[config.mk]
export PLATFORM = ihp-sg13g2
export DESIGN_NAME = load_input_pingpong
export DESIGN_NICKNAME = d
export VERILOG_FILES = /design/src/rtl/load_pkg.sv /design/src/rtl/load_bank.sv /design/src/rtl/load_input_pingpong.sv
export SDC_FILE = /design/constraint.sdc
export NUM_CORES = 1
export LEC_CHECK = 0
export BUFFER_PORTS_ARGS = -buffer_cell sg13g2_buf_4
export CAP_MARGIN = 40
export CORE_ASPECT_RATIO = 0.6
export CORE_UTILIZATION = 60
export DETAILED_ROUTE_END_ITERATION = 16
export PLACE_DENSITY_LB_ADDON = 0.08
export RECOVER_POWER = 100
export REMOVE_ABC_BUFFERS = 1
export SLEW_MARGIN = 20
export SYNTH_ARGS = -nofsm -noshare
export SYNTH_HDL_FRONTEND = slang
export SYNTH_SLANG_ARGS = --single-unit
export TNS_END_PERCENT = 30
[constraint.sdc]
create_clock -name clk -period 1.54 [get_ports clk]
set_input_delay 0.154 -clock clk [delete_from_list [all_inputs] [get_ports clk]]
set_output_delay 0.154 -clock clk [all_outputs]
set_load 0.02 [all_outputs]
[src/rtl/load_pkg.sv]
// Shared types and sizing helpers for the ping-pong image loader.
//   DATA_W_DEF / PIXELS_DEF : default beat width and image size
//   bank_state_e            : per-bank occupancy state
//   calc_beats()            : beats needed to cover one image
package load_pkg;

    localparam int unsigned DATA_W_DEF = 8;
    localparam int unsigned PIXELS_DEF = 784;

    typedef enum logic [1:0] {
        EMPTY   = 2'd0,
        FILLING = 2'd1,
        FULL    = 2'd2
    } bank_state_e;

    // Ceiling division: the last beat may be only partly used.
    function automatic int unsigned calc_beats(input int unsigned pixels,
                                               input int unsigned data_w);
        return (pixels + data_w - 1) / data_w;
    endfunction

endpackage

[src/rtl/load_bank.sv]
// One image bank: PIXELS x 1 bit, written one beat (DATA_W pixels) at a time,
// read one pixel at a time through a registered output.
//   we / beat_idx / wdata : write beat beat_idx; pixel beat_idx*DATA_W+j <= wdata[j]
//   rd_en / rd_addr       : registered read; rd_bit is 0 when rd_en was low
module load_bank #(
    parameter  int unsigned DATA_W = 8,
    parameter  int unsigned PIXELS = 784,
    parameter  int unsigned BEAT_W = 7,
    localparam int unsigned ADDR_W = $clog2(PIXELS)
) (
    input  logic              clk,
    input  logic              rst_n,
    input  logic              we,
    input  logic [BEAT_W-1:0] beat_idx,
    input  logic [DATA_W-1:0] wdata,
    input  logic              rd_en,
    input  logic [ADDR_W-1:0] rd_addr,
    output logic              rd_bit
);

    logic [PIXELS-1:0] mem_q, mem_d;
    logic              q_q, q_d;

    // Beat write: each pixel knows its own beat and lane, so bits past
    // PIXELS in the final beat simply have no storage to land in.
    always_comb begin
        mem_d = mem_q;
        for (int unsigned p = 0; p < PIXELS; p++) begin
            if (we && (beat_idx == BEAT_W'(p / DATA_W))) begin
                mem_d[p] = wdata[p % DATA_W];
            end
        end
    end

    // Gated read; the owner only enables it for in-range addresses.
    always_comb begin
        q_d = 1'b0;
        if (rd_en) begin
            q_d = mem_q[rd_addr];
        end
    end

    // Image storage is intentionally not reset.
    always_ff @(posedge clk) begin
        mem_q <= mem_d;
    end

    always_ff @(posedge clk) begin
        if (!rst_n) begin
            q_q <= 1'b0;
        end else begin
            q_q <= q_d;
        end
    end

    assign rd_bit = q_q;

endmodule

[src/rtl/load_input_pingpong.sv]
// Ping-pong image loader: beats of DATA_W pixels fill one bank while the
// consumer reads the other. Build option LOAD_OVERRUN_DET_EN adds the
// overrun pulse output for dropped triggers.
//   trigger / data : one beat per strobe, LSB = lowest pixel
//   rd_addr / q    : 1-cycle registered pixel read of the read bank
//   ready          : read bank holds a complete image
//   done           : consumer releases the read bank
//   overrun        : (LOAD_OVERRUN_DET_EN only) pulse after a dropped trigger
module load_input_pingpong #(
    parameter  int unsigned DATA_W = load_pkg::DATA_W_DEF,
    parameter  int unsigned PIXELS = load_pkg::PIXELS_DEF,
    localparam int unsigned ADDR_W = $clog2(PIXELS)
) (
    input  logic              clk,
    input  logic              rst_n,
    input  logic              trigger,
    input  logic [DATA_W-1:0] data,
    input  logic [ADDR_W-1:0] rd_addr,
    output logic              q,
    output logic              ready,
    input  logic              done
`ifdef LOAD_OVERRUN_DET_EN
    ,
    output logic              overrun
`endif
);
    import load_pkg::*;

    localparam int unsigned BEATS  = calc_beats(PIXELS, DATA_W);
    localparam int unsigned BEAT_W = (BEATS > 1) ? $clog2(BEATS) : 1;

    bank_state_e       state_q [2];
    bank_state_e       state_d [2];
    logic              wbank_q, wbank_d;
    logic              rbank_q, rbank_d;
    logic [BEAT_W-1:0] beat_q, beat_d;
    logic              ready_q, ready_d;

    logic accept_c, last_c, release_c, in_range_c;
    logic we_c    [2];
    logic rd_en_c [2];
    logic rd_bit  [2];

    // Bank state machine, pointers and beat counter.
    always_comb begin
        state_d    = state_q;
        wbank_d    = wbank_q;
        rbank_d    = rbank_q;
        beat_d     = beat_q;

        accept_c   = trigger && (state_q[wbank_q] != FULL);
        last_c     = (beat_q == BEAT_W'(BEATS - 1));
        release_c  = done && ready_q;
        in_range_c = (32'(rd_addr) < PIXELS);

        we_c[0]    = accept_c && !wbank_q;
        we_c[1]    = accept_c &&  wbank_q;
        rd_en_c[0] = ready_q && in_range_c && !rbank_q;
        rd_en_c[1] = ready_q && in_range_c &&  rbank_q;

        if (accept_c) begin
            if (last_c) begin
                state_d[wbank_q] = FULL;
                beat_d           = '0;
                wbank_d          = ~wbank_q;
            end else begin
                state_d[wbank_q] = FILLING;
                beat_d           = beat_q + BEAT_W'(1);
            end
        end

        // Release targets a FULL bank, accept a non-FULL one: never the same bank.
        if (release_c) begin
            state_d[rbank_q] = EMPTY;
            rbank_d          = ~rbank_q;
        end

        ready_d = (state_d[rbank_d] == FULL);
    end

    always_ff @(posedge clk) begin
        if (!rst_n) begin
            state_q[0] <= EMPTY;
            state_q[1] <= EMPTY;
            wbank_q    <= 1'b0;
            rbank_q    <= 1'b0;
            beat_q     <= '0;
            ready_q    <= 1'b0;
        end else begin
            state_q    <= state_d;
            wbank_q    <= wbank_d;
            rbank_q    <= rbank_d;
            beat_q     <= beat_d;
            ready_q    <= ready_d;
        end
    end

    for (genvar i = 0; i < 2; i++) begin : g_bank
        load_bank #(
            .DATA_W (DATA_W),
            .PIXELS (PIXELS),
            .BEAT_W (BEAT_W)
        ) u_bank (
            .clk      (clk),
            .rst_n    (rst_n),
            .we       (we_c[i]),
            .beat_idx (beat_q),
            .wdata    (data),
            .rd_en    (rd_en_c[i]),
            .rd_addr  (rd_addr),
            .rd_bit   (rd_bit[i])
        );
    end

    // At most one bank read is enabled, so OR-ing the registered bits is a mux.
    assign q     = rd_bit[0] | rd_bit[1];
    assign ready = ready_q;

`ifdef LOAD_OVERRUN_DET_EN
    logic overrun_q, overrun_d;

    always_comb begin
        overrun_d = trigger && !accept_c;
    end

    always_ff @(posedge clk) begin
        if (!rst_n) begin
            overrun_q <= 1'b0;
        end else begin
            overrun_q <= overrun_d;
        end
    end

    assign overrun = overrun_q;
`endif

endmodule

==> run_results.csv, run 1 <==
group,metric,value,unit
run_status,status,"finished, violations left",
run_status,violations,"max-fanout violations, negative setup slack",
yosys,ys_ff_latch,1584,
timing,worst_slew_pin_slew,375,ps
global_routing,grt_max_degree,17,
yosys,synth_compound_area_share,2.54,%
routing,avgRoutedWirePerCell,37.9,um
global_routing,grtUsagemetal4,0.153,%
global_routing,grt_first_pass_wirelength,425000,um
routing,ant_nets,0,
power,p_per_area,579,nW/um^2
floorplanning,core_area,230000,sq um
timing,fmax,536,MHz
timing,fin_crit,1870,ps
timing,timing.final.crit_share,121,%
clocking,htree_levels,5,
floorplanning,nWellTaps,0,
global_routing,grt_use_total,13.9,%
yosys,synth_comb_area_leader,"multiplexers",
timing,finalSetupViolations,419,
place,hpwl,223000,um
place,dpl_worst_slack,-1100,ps
final_layout,post-route-util,73.2,%
critical_path,crit_type,"in -> reg",
clocking,cts_buffer_depth,4,
timing,maxSlewViolCount,0,
routing,wl_metal3,150000,um
clocking,cts_sinks,1584,
timing,finalHoldViolations,0,
final_layout,final_nets,7764,
floorplanning,ios,24,
clocking,cts_made_buffers,247,
critical_path,critPathRequiredTime,1860,ps
place,placed_area,157000,sq um
yosys,ys_seq_area_share,55.9,%
yosys,yosysWarnings,1,
power,leakage,5180,nW
yosys,synth_cell_types,43,
yosys,synthCells,5266,
timing,fin_tns_setup,-12070,ps
global_routing,antenna_found_initial,1,
floorplanning,die_h,407,um
floorplanning,start_util,60.4,%
floorplanning,rows,98,
timing,skew,23.3,ps
final_layout,regArea,77600,sq um
routing,wirelength,294000,um
timing,setup_ws,-326,ps
final_layout,areaGrowthSynthToFinish,21.2,%
place,port_buffers,23,
global_routing,grt_overflow,0,
power,power,0.0975,W
floorplanning,die_w,656,um
yosys,yosys.area_share.simple,4.57,%
yosys,syn_area_per_cell,26.3,sq um
global_routing,grt_pass1_vias,51100,
clocking,clk_latency,450,ps
final_layout,multi_input_area,52500,sq um
place,place_congestion,0.498,
final_layout,drive_above_1_share,12.7,%
clocking,cts_root_buf,"buf_16",
global_routing,metal3_usage,25.8,%
final_layout,nFillCells,8907,
yosys,synthMuxAreaShare,30.6,%
clocking,path_clk_slew,30,ps
job,drv_cap,0,
floorplanning,die_area,267000,sq um
routing,drtIter0Drc,2265,
routing,num_vias,47000,
final_layout,final_area,168000,sq um
routing,drt-vias-per-instance,6.07,
yosys,synth_area,139000,sq um
clocking,cts_tree,"built",
routing,wl_metal4,5680,um
yosys,synth_ff_type,"dfrbpq_1",
routing,dr.pass1.iters,5,
worst_hold_path,hold_class,"in -> reg",
routing,drc,0,
yosys,synth_xor_area_share,0.0942,%
routing,wl_metal2,137000,um
timing,max-slew-margin-rel,85.0,%
critical_path,start_kind,"input pin",
timing,rsz0062_at_grt,"true",
global_routing,metal2_usage,29.7,%
global_routing,grt.busiest_layer,"Metal2",
power,peakVddDrop,23600,uV
critical_path,worst_ep_arrival_time,2190,ps
critical_path,cp_max_fo,8,
final_layout,n_antenna_cell,0,
critical_path,endpoint_kind,"flop",
timing,drv_fanout,1,
## power by group
part	switching, W	total (W)	internal (W)
clock network	0.0125	0.0364	0.0239
registers	0.000140	0.0564	0.0562
logic	0.00256	0.00469	0.00212
total	0.0152	0.0975	0.0822
## per-layer routing
layer,vias up,part of all wire [%]
Metal1,24100,-
Metal2,22100,47
Metal3,777,51
Metal4,41,1.9
Metal5,-,0.45
## worst max-delay path, stage by stage
cell and delay, ps:
buf_4 150, buf_16 120, buf_8 110, buf_1 160, buf_2 200, mux2_1 200, o21ai_1 110, a21o_1 120
nand2b_1 80, o21ai_1 60, o21ai_1 100, a21o_1 150, nand4_1 250, and4_1 180
## kinds of logic after synthesis
| logic type | after synthesis |
|---|---|
| AOI/OAI and AO/OA | 339 |
| and+or+nand+nor | 727 |
| other | 1 |
| xor gates and xnor gates | 9 |
| DFF | 1584 |
| buffers and inverters | 649 |
| muxes | 1957 |
## sequential cells by signal, indices dropped and copies added (netlist names)
name                  count
state_q                   4
ready                     1
wbank_q                   1
g_bank.u_bank.rd_bit      2
rbank_q                   1
beat_q                    7
g_bank.u_bank.mem_q    1568
## Yosys cell counts (4+ instances only)
cell      count  area, sq um
nor3_1       28          254
nor2_1      116          842
a22oi_1      70          759
or2_1        13          118
a21o_1        7         88.9
nor4_1       10          109
and2_1       26          236
mux4_1      345        13100
nand3b_1      7         88.9
nand2b_2      4         58.1
xnor2_1       4         58.1
a21oi_1      25          227
a221oi_1     54          784
buf_1       219         1590
nor3_2        4         65.3
buf_2       133         1210
nand2_1     186         1350
o21ai_1     182         1650
mux2_1     1612        29200
nor2b_1      19          172
dfrbpq_1   1584        77600
buf_4       156         2260
inv_1        11         59.9
nand2b_1    172         1560
nor2_2       38          414
xor2_1        5         72.6
buf_8        96         2260
nand3_1      63          572
buf_16       29         1320
and3_1        6         76.2
nand4_1      22          240
## cell type report
class / count / share of cell area (%)
tie cells: 1584 / 6.83
flip-flops and latches: 1584 / 46.1
clock buffers: 253 / 6.82
multi-input cells: 3032 / 31.2
inverters: 16 / 0.0658
repair buffers: 1277 / 8.96
## layout by cell type, fill, tap and decap left out, drive strengths merged
cell            n
mux2         1612
tiehi        1584
dfrbpq       1584
buf          1521
mux4          345
nand2         187
o21ai         182
nand2b        176
nor2          154
a22oi          70
nand3          63
a221oi         54
nor3           32
and2           26
a21oi          26
nand4          22
nor2b          21
inv            16
or2            13
nor4           12
dlygate4sd3     9
nand3b          7
a21o            7
and3            7
xor2            5
xnor2           4
or3             3
and4            3
or4             1
## stage by stage
stage                     hold slack [ps]  cells
after floorplan                       236   6216
after global placement                297   7469
after detailed placement              307   7470
after CTS                            30.8   7736
after global routing                 16.7   7746
final                                98.2   7746
## path summary, 6_finish.rpt
path	start	to	slack (ps)	depth (start not counted)
min	data[1]	g_bank[0].u_bank.mem_q[137]$_DFFE_PP_	100	3
max	rd_addr[2]	g_bank[0].u_bank.rd_bit$_SDFF_PN0_	-330	14
min reg2reg	state_q[3]$_SDFF_PN0_	state_q[3]$_SDFF_PN0_	310	2
max reg2reg	g_bank[0].u_bank.mem_q[671]$_DFFE_PP_	g_bank[0].u_bank.rd_bit$_SDFF_PN0_	-320	10
## what timing repair did
| action | in CTS | in global routing |
|---|---|---|
| endpoints found under the hold margin | 19 | 0 |
| setup endpoints to repair | 151 | 594 |
| pin swaps | 12 | 9 |
| gates resized for setup | 13 | 33 |
| hold buffers | 9 | 0 |
| setup buffers | 4 | 11 |
No activity file was read; power rests on OpenSTA's default activity.
==> inputs of run 2 (changes only) <==
- CELL_PAD_IN_SITES_DETAIL_PLACEMENT: unset -> 1
- CELL_PAD_IN_SITES_GLOBAL_PLACEMENT: unset -> 1
- CORE_MARGIN: unset -> 20
- CORE_UTILIZATION: 60 -> 55
- MAX_ROUTING_LAYER: unset -> Metal4
==> run 2 against run 1 <==
- the run still ends with max-fanout violations, negative setup slack unresolved
- core utilization decreased by 5.9 points
- clock power is essentially flat
- cell area hardly changed
- sequential cell count stayed put
==> run_results.csv, run 2 (synthesis results as in run 1) <==
group,metric,value,unit
final_layout,final_common_cell,"mux2_1",
place,dpl_worst_slack,-1010,ps
timing,worst_slew_pin_slew,435,ps
run_status,violations,"max-fanout violations, negative setup slack",
floorplanning,die_w,688,um
clocking,cts_made_buffers,247,
critical_path,slowest_delay,270,ps
timing,rsz0062_at_grt,"true",
clocking,cts_buffer_depth,4,
timing,setup_ws,-227,ps
critical_path,reg2reg_to,"g_bank[1].u_bank.rd_bit$_SDFF_PN0_",
floorplanning,nWellTaps,0,
routing,num_vias,47400,
routing,wirelength,316000,um
clocking,cts_root_buf,"buf_16",
routing,drt-vias-per-instance,6.11,
critical_path,r2r_setup_slack,-210,ps
global_routing,grt_use_total,18.6,%
timing,max-slew-margin-rel,82.7,%
critical_path,crit_type,"in -> reg",
critical_path,cp_common_cell,"nand3_1",
routing,dr.pass1.iters,5,
clocking,clk_latency,450,ps
critical_path,worst_ep_arrival_time,2100,ps
critical_path,endpoint_kind,"flop",
clocking,cts_tree,"built",
timing,skew,23.0,ps
final_layout,areaGrowthSynthToFinish,21.3,%
final_layout,final_area,168000,sq um
timing,finalHoldViolations,0,
timing,fmax,566,MHz
final_layout,largestRegisters,"g_bank.u_bank.mem_q (1568), beat_q (7), state_q (4)",
final_layout,largest_reg_flops,1568,
routing,ant_nets,0,
floorplanning,core_area,250000,sq um
timing,timing.final.crit_share,115,%
routing,avgRoutedWirePerCell,40.7,um
critical_path,critPathRequiredTime,1870,ps
power,leakage,5670,nW
critical_path,cpLargestDelayFamily,"simple AND/OR/NAND/NOR gates",
clocking,path_clk_slew,30,ps
critical_path,critPathBufInv,4,
critical_path,worstSetupPathDepth,13,
power,peakVddDrop,70800,uV
final_layout,max_flop_register,"g_bank.u_bank.mem_q",
floorplanning,die_area,295000,sq um
timing,maxSlewViolCount,0,
clocking,htree_levels,5,
final_layout,layout_common_cells,"mux2_1 (1611), tiehi (1584), dfrbpq_1 (1583), buf_1 (617), mux4_1 (345)",
critical_path,critPathCapture,"g_bank[0].u_bank.rd_bit$_SDFF_PN0_",
global_routing,grt_first_pass_wirelength,459000,um
routing,drc,0,
global_routing,grt_overflow,0,
global_routing,antenna_found_initial,1,
run_status,status,"finished, violations left",
floorplanning,rows,102,
floorplanning,die_h,429,um
critical_path,cp_max_fo,7,
critical_path,rr_startpoint,"g_bank[1].u_bank.mem_q[316]$_DFFE_PP_",
final_layout,drive_above_1_share,12.9,%
clocking,cts_sinks,1584,
critical_path,slowest_stage,"or4_1",
critical_path,crit_path_start,"rd_addr[3]",
power,p_per_area,581,nW/um^2
final_layout,final_nets,7781,
timing,finalSetupViolations,503,
timing,fin_crit,1770,ps
floorplanning,ios,24,
job,drv_cap,0,
critical_path,ff2ff_path_depth,9,
worst_hold_path,hold_class,"in -> reg",
routing,drtIter0Drc,2084,
place,placed_area,157000,sq um
timing,drv_fanout,1,
critical_path,worstPathCellList,"buf_4 -> buf_2 -> nor2b_2 -> buf_4 -> buf_2 -> nand3_1 -> nand3_1 -> o21ai_1 -> a21o_1 -> or4_1 -> nand3_1 -> nand4_1 -> and4_1",
place,port_buffers,23,
critical_path,start_kind,"input pin",
place,place_congestion,0.586,
final_layout,post-route-util,67.3,%
floorplanning,start_util,55.5,%
global_routing,grt_pass1_vias,53900,
place,hpwl,241000,um
global_routing,grt_max_degree,17,
==> run 2: changes by cell type in the layout (fill, tap and decap cells not counted), moves of 2 or more <==
| cell | change |
|---|---|
| buf_1 | +3 |
| nor2_2 | +9 |
| dfrbpq_1 | +2 |
| nor2_1 | -9 |
| buf_8 | +4 |
| buf_4 | -37 |
| dfrbpq_2 | -2 |
| buf_2 | +48 |
==> run 2: where the power goes <==
| group | switching (W) | internal (W) |
|---|---|---|
| clock network | 0.0126 | 0.0239 |
| logic | 0.00263 | 0.00213 |
| registers | 0.000158 | 0.0562 |
==> run 2: worst min path at each step <==
stage	startpoint	endpoint	slack, ps	depth (start not counted)
after CTS	data[7]	g_bank[0].u_bank.mem_q[79]$_DFFE_PP_	0.7	3
after floorplan	rst_n	ready$_SDFF_PN0_	240	2
after detailed placement	state_q[1]$_SDFF_PN0_	state_q[1]$_SDFF_PN0_	310	2
after global placement	state_q[3]$_SDFF_PN0_	state_q[3]$_SDFF_PN0_	300	2
final	data[7]	g_bank[0].u_bank.mem_q[79]$_DFFE_PP_	150	3
after global routing	data[7]	g_bank[0].u_bank.mem_q[79]$_DFFE_PP_	40	3
==> run 2: area by class of cell <==
| class | instances | area (sq um) |
|---|---|---|
| Antenna cell | 1 | 5.44 |
| Sequential cell | 1584 | 77600 |
| Clock buffer | 253 | 11500 |
| Timing Repair Buffer | 1294 | 15100 |
| Inverter | 16 | 112 |
| Multi-Input combinational cell | 3032 | 52500 |
| Tie cell | 1584 | 11500 |
| Fill cell | 13100 | 81600 |
==> run 2: metrics by stage <==
stage / TNS (ps) / hold slack [ps] / std cells / total power, W
4_1_cts: -544 / 0.709 / 7759 / 0.0976
5_1_grt: -102610 / 42.0 / 7763 / 0.0994
3_3_place_gp: -13410 / 296 / 7496 / 0.0614
2_1_floorplan: -236380 / 236 / 6216 / 0.0587
3_5_place_dp: -14090 / 307 / 7498 / 0.0614
6_report: -15900 / 149 / 7764 / 0.0977
==> run 2: per-layer routing <==
layer / wire length, um / GRT usage, % / vias up
Metal4: 3900 / 0.0931 / 0
Metal2: 152000 / 29.2 / 22800
Metal5: 0 / - / -
Metal1: - / - / 24100
Metal3: 160000 / 24.9 / 545
==> run 2: repair_timing <==
| item | 4_1_cts | 5_1_grt |
|---|---|---|
| hold buffers | 8 | 0 |
| gates resized for setup | 16 | 61 |
| setup buffers | 1 | 5 |
| pin swaps | 11 | 26 |
| hold endpoints to repair | 29 | 0 |
| setup endpoints to repair | 81 | 629 |
| gates cloned | 0 | 0 |
==> run 2: worst register-to-register path, stage delays in order, from the launching register on <==
cell	delay, ps
dfrbpq_1	190
mux4_1	200
mux4_1	220
nand2b_1	90
nand4_1	130
nand4_1	90
nand3_1	140
a221oi_1	260
a22oi_1	200
a22oi_1	100
==> inputs of run 3 (changes only) <==
- CAP_MARGIN: 40 -> 0
- clock period: 1.54 -> 1.75 ns (I/O delays scaled with it)
==> run 3 against run 2 <==
- the run still ends with max-fanout violations, negative setup slack unresolved
- non-clock buffer count fell by 162
- die area did not move
- count of clock-buffer cells in the layout did not move
- register-to-register slack improved by 50 ps
- sequential cell count did not move
- via count fell by 0.69%
- wire length fell by 0.30%
- critical path depth rose by 2
- cell area fell by 1.6%
- cell count fell by 2.1%
- largest cell class unchanged
- largest power group unchanged
==> run_results.csv, run 3 (synthesis results as in run 1) <==
group,metric,value,unit
final_layout,areaGrowthSynthToFinish,19.4,%
routing,avgRoutedWirePerCell,41.4,um
routing,num_vias,47100,
place,place_congestion,0.570,
final_layout,final_nets,7619,
floorplanning,die_w,688,um
timing,maxSlewViolCount,0,
global_routing,grt_use_total,18.5,%
critical_path,worst_ep_arrival_time,2260,ps
critical_path,rr_startpoint,"g_bank[1].u_bank.mem_q[335]$_DFFE_PP_",
critical_path,crit_path_start,"rd_addr[2]",
worst_hold_path,hold_class,"in -> reg",
timing,fin_crit,1950,ps
power,p_sw_share,15.8,%
global_routing,antenna_found_initial,3,
routing,ant_nets,0,
critical_path,cp_max_fo,8,
floorplanning,nWellTaps,0,
global_routing,grt_pass1_vias,53100,
power,leakage,5800,nW
final_layout,final_common_cell,"mux2_1",
timing,fin_tns_setup,-15850,ps
global_routing,grt_first_pass_wirelength,453000,um
final_layout,drive_above_1_share,11.5,%
timing,holdWs,167,ps
power,clkPwrFrac,37.4,%
place,hpwl,238000,um
final_layout,largestRegisters,"g_bank.u_bank.mem_q (1568), beat_q (7), state_q (4)",
power,p_per_area,519,nW/um^2
power,p_sw,0.0136,W
timing,worst_slew_pin_slew,454,ps
routing,highest_layer,"Metal4",
global_routing,grt_overflow,0,
critical_path,crit_type,"in -> reg",
clocking,path_clk_slew,30,ps
final_layout,largest_reg_flops,1568,
final_layout,layout_common_cells,"mux2_1 (1612), tiehi (1584), dfrbpq_1 (1581), buf_1 (571), mux4_1 (345)",
routing,drt-vias-per-instance,6.20,
global_routing,grt_max_degree,17,
power,p_int,0.0724,W
timing,finalHoldViolations,0,
job,drv_cap,0,
timing,rsz0062_at_grt,"true",
routing,wl_metal3,159000,um
final_layout,n_antenna_cell,0,
place,port_buffers,23,
clocking,cts_root_buf,"buf_16",
routing,wirelength,315000,um
timing,fmax,512,MHz
floorplanning,die_h,429,um
timing,timing.final.crit_share,112,%
power,peakVddDrop,19500,uV
routing,dr.pass1.iters,5,
place,dpl_worst_slack,-930,ps
routing,wl_metal2,150000,um
clocking,cts_sinks,1584,
routing,drc,0,
clocking,cts_buffer_depth,4,
timing,skew,11.7,ps
power,p_comb_share,4.9,%
clocking,clk_latency,450,ps
power,pwr-share-seq,57.7,%
clocking,cts_made_buffers,247,
floorplanning,start_util,55.5,%
clocking,cts_tree,"built",
floorplanning,rows,102,
floorplanning,ios,24,
critical_path,critPathRequiredTime,2060,ps
timing,finalSetupViolations,308,
clocking,htree_levels,5,
timing,setup_ws,-203,ps
routing,drtIter0Drc,2121,
critical_path,start_kind,"input pin",
run_status,violations,"max-fanout violations, negative setup slack",
timing,drv_fanout,1,
routing,wl_metal4,5010,um
worst_hold_path,hp-start,"data[6]",
final_layout,max_flop_register,"g_bank.u_bank.mem_q",
run_status,status,"finished, violations left",
floorplanning,die_area,295000,sq um
floorplanning,core_area,250000,sq um
critical_path,endpoint_kind,"flop",
timing,max-slew-margin-rel,81.9,%
==> run 3: area by class of cell <==
| type | count | area (sq um) |
|---|---|---|
| fillers | 13200 | 84200 |
| flip-flops and latches | 1584 | 77600 |
| multi-input cells | 3032 | 52400 |
| repair buffers | 1132 | 12500 |
| tie cells | 1584 | 11500 |
| clock buffers | 253 | 11500 |
| inverters | 16 | 111 |
==> run 3: worst max-delay path, stage by stage <==
cell and delay (ps):
buf_8 90, buf_16 100, buf_8 90, buf_8 100
buf_2 120, nand2b_1 60, o21ai_1 60, a221oi_1 140
buf_2 120, a22oi_1 70, nor3_2 350, nor3_2 130
a221oi_1 370, a22oi_1 170, a22oi_1 100
==> run 3: timing repair <==
item | in CTS | in global routing
setup buffers | 1 | 14
endpoints found under the setup margin | 181 | 498
gates resized for setup | 14 | 49
hold endpoints to repair | 21 | 0
pin swaps | 7 | 19
hold buffers | 8 | 0
==> run 3: path summary, 6_finish.rpt <==
path,end,slack [ps],cells past startpoint
hold reg to reg,g_bank[1].u_bank.mem_q[497]$_DFFE_PP_,320,1
setup / recovery,g_bank[1].u_bank.rd_bit$_SDFF_PN0_,-200,15
setup reg to reg,g_bank[1].u_bank.rd_bit$_SDFF_PN0_,-160,10
hold / removal,g_bank[1].u_bank.mem_q[774]$_DFFE_PP_,170,3
==> run 3: per-layer routing <==
metal,vias to the layer above,track usage [%]
Metal4,0,0.0903
Metal5,-,-
Metal2,22700,28.9
Metal1,23800,-
Metal3,647,24.9
==> run 3: through the flow <==
stage / util, % / power [W] / cells / area (sq um)
after floorplan: - / 0.0517 / 6216 / 142000
after global routing: 66.3 / 0.0875 / 7601 / 166000
after CTS: 66.3 / 0.0859 / 7587 / 166000
final: 66.3 / 0.0860 / 7601 / 166000
after detailed placement: 61.7 / 0.0540 / 7326 / 154000
after global placement: 61.7 / 0.0540 / 7326 / 154000
==> run 3: power by group through the flow <==
stage,Sequential (W),Clock (W),Combinational [W]
floorplan,0.0500,0,0.00170
global placement,0.0500,0,0.00400
detailed placement,0.0500,0,0.00403
CTS,0.0496,0.0322,0.00407
global route,0.0496,0.0334,0.00448
finish,0.0496,0.0322,0.00419
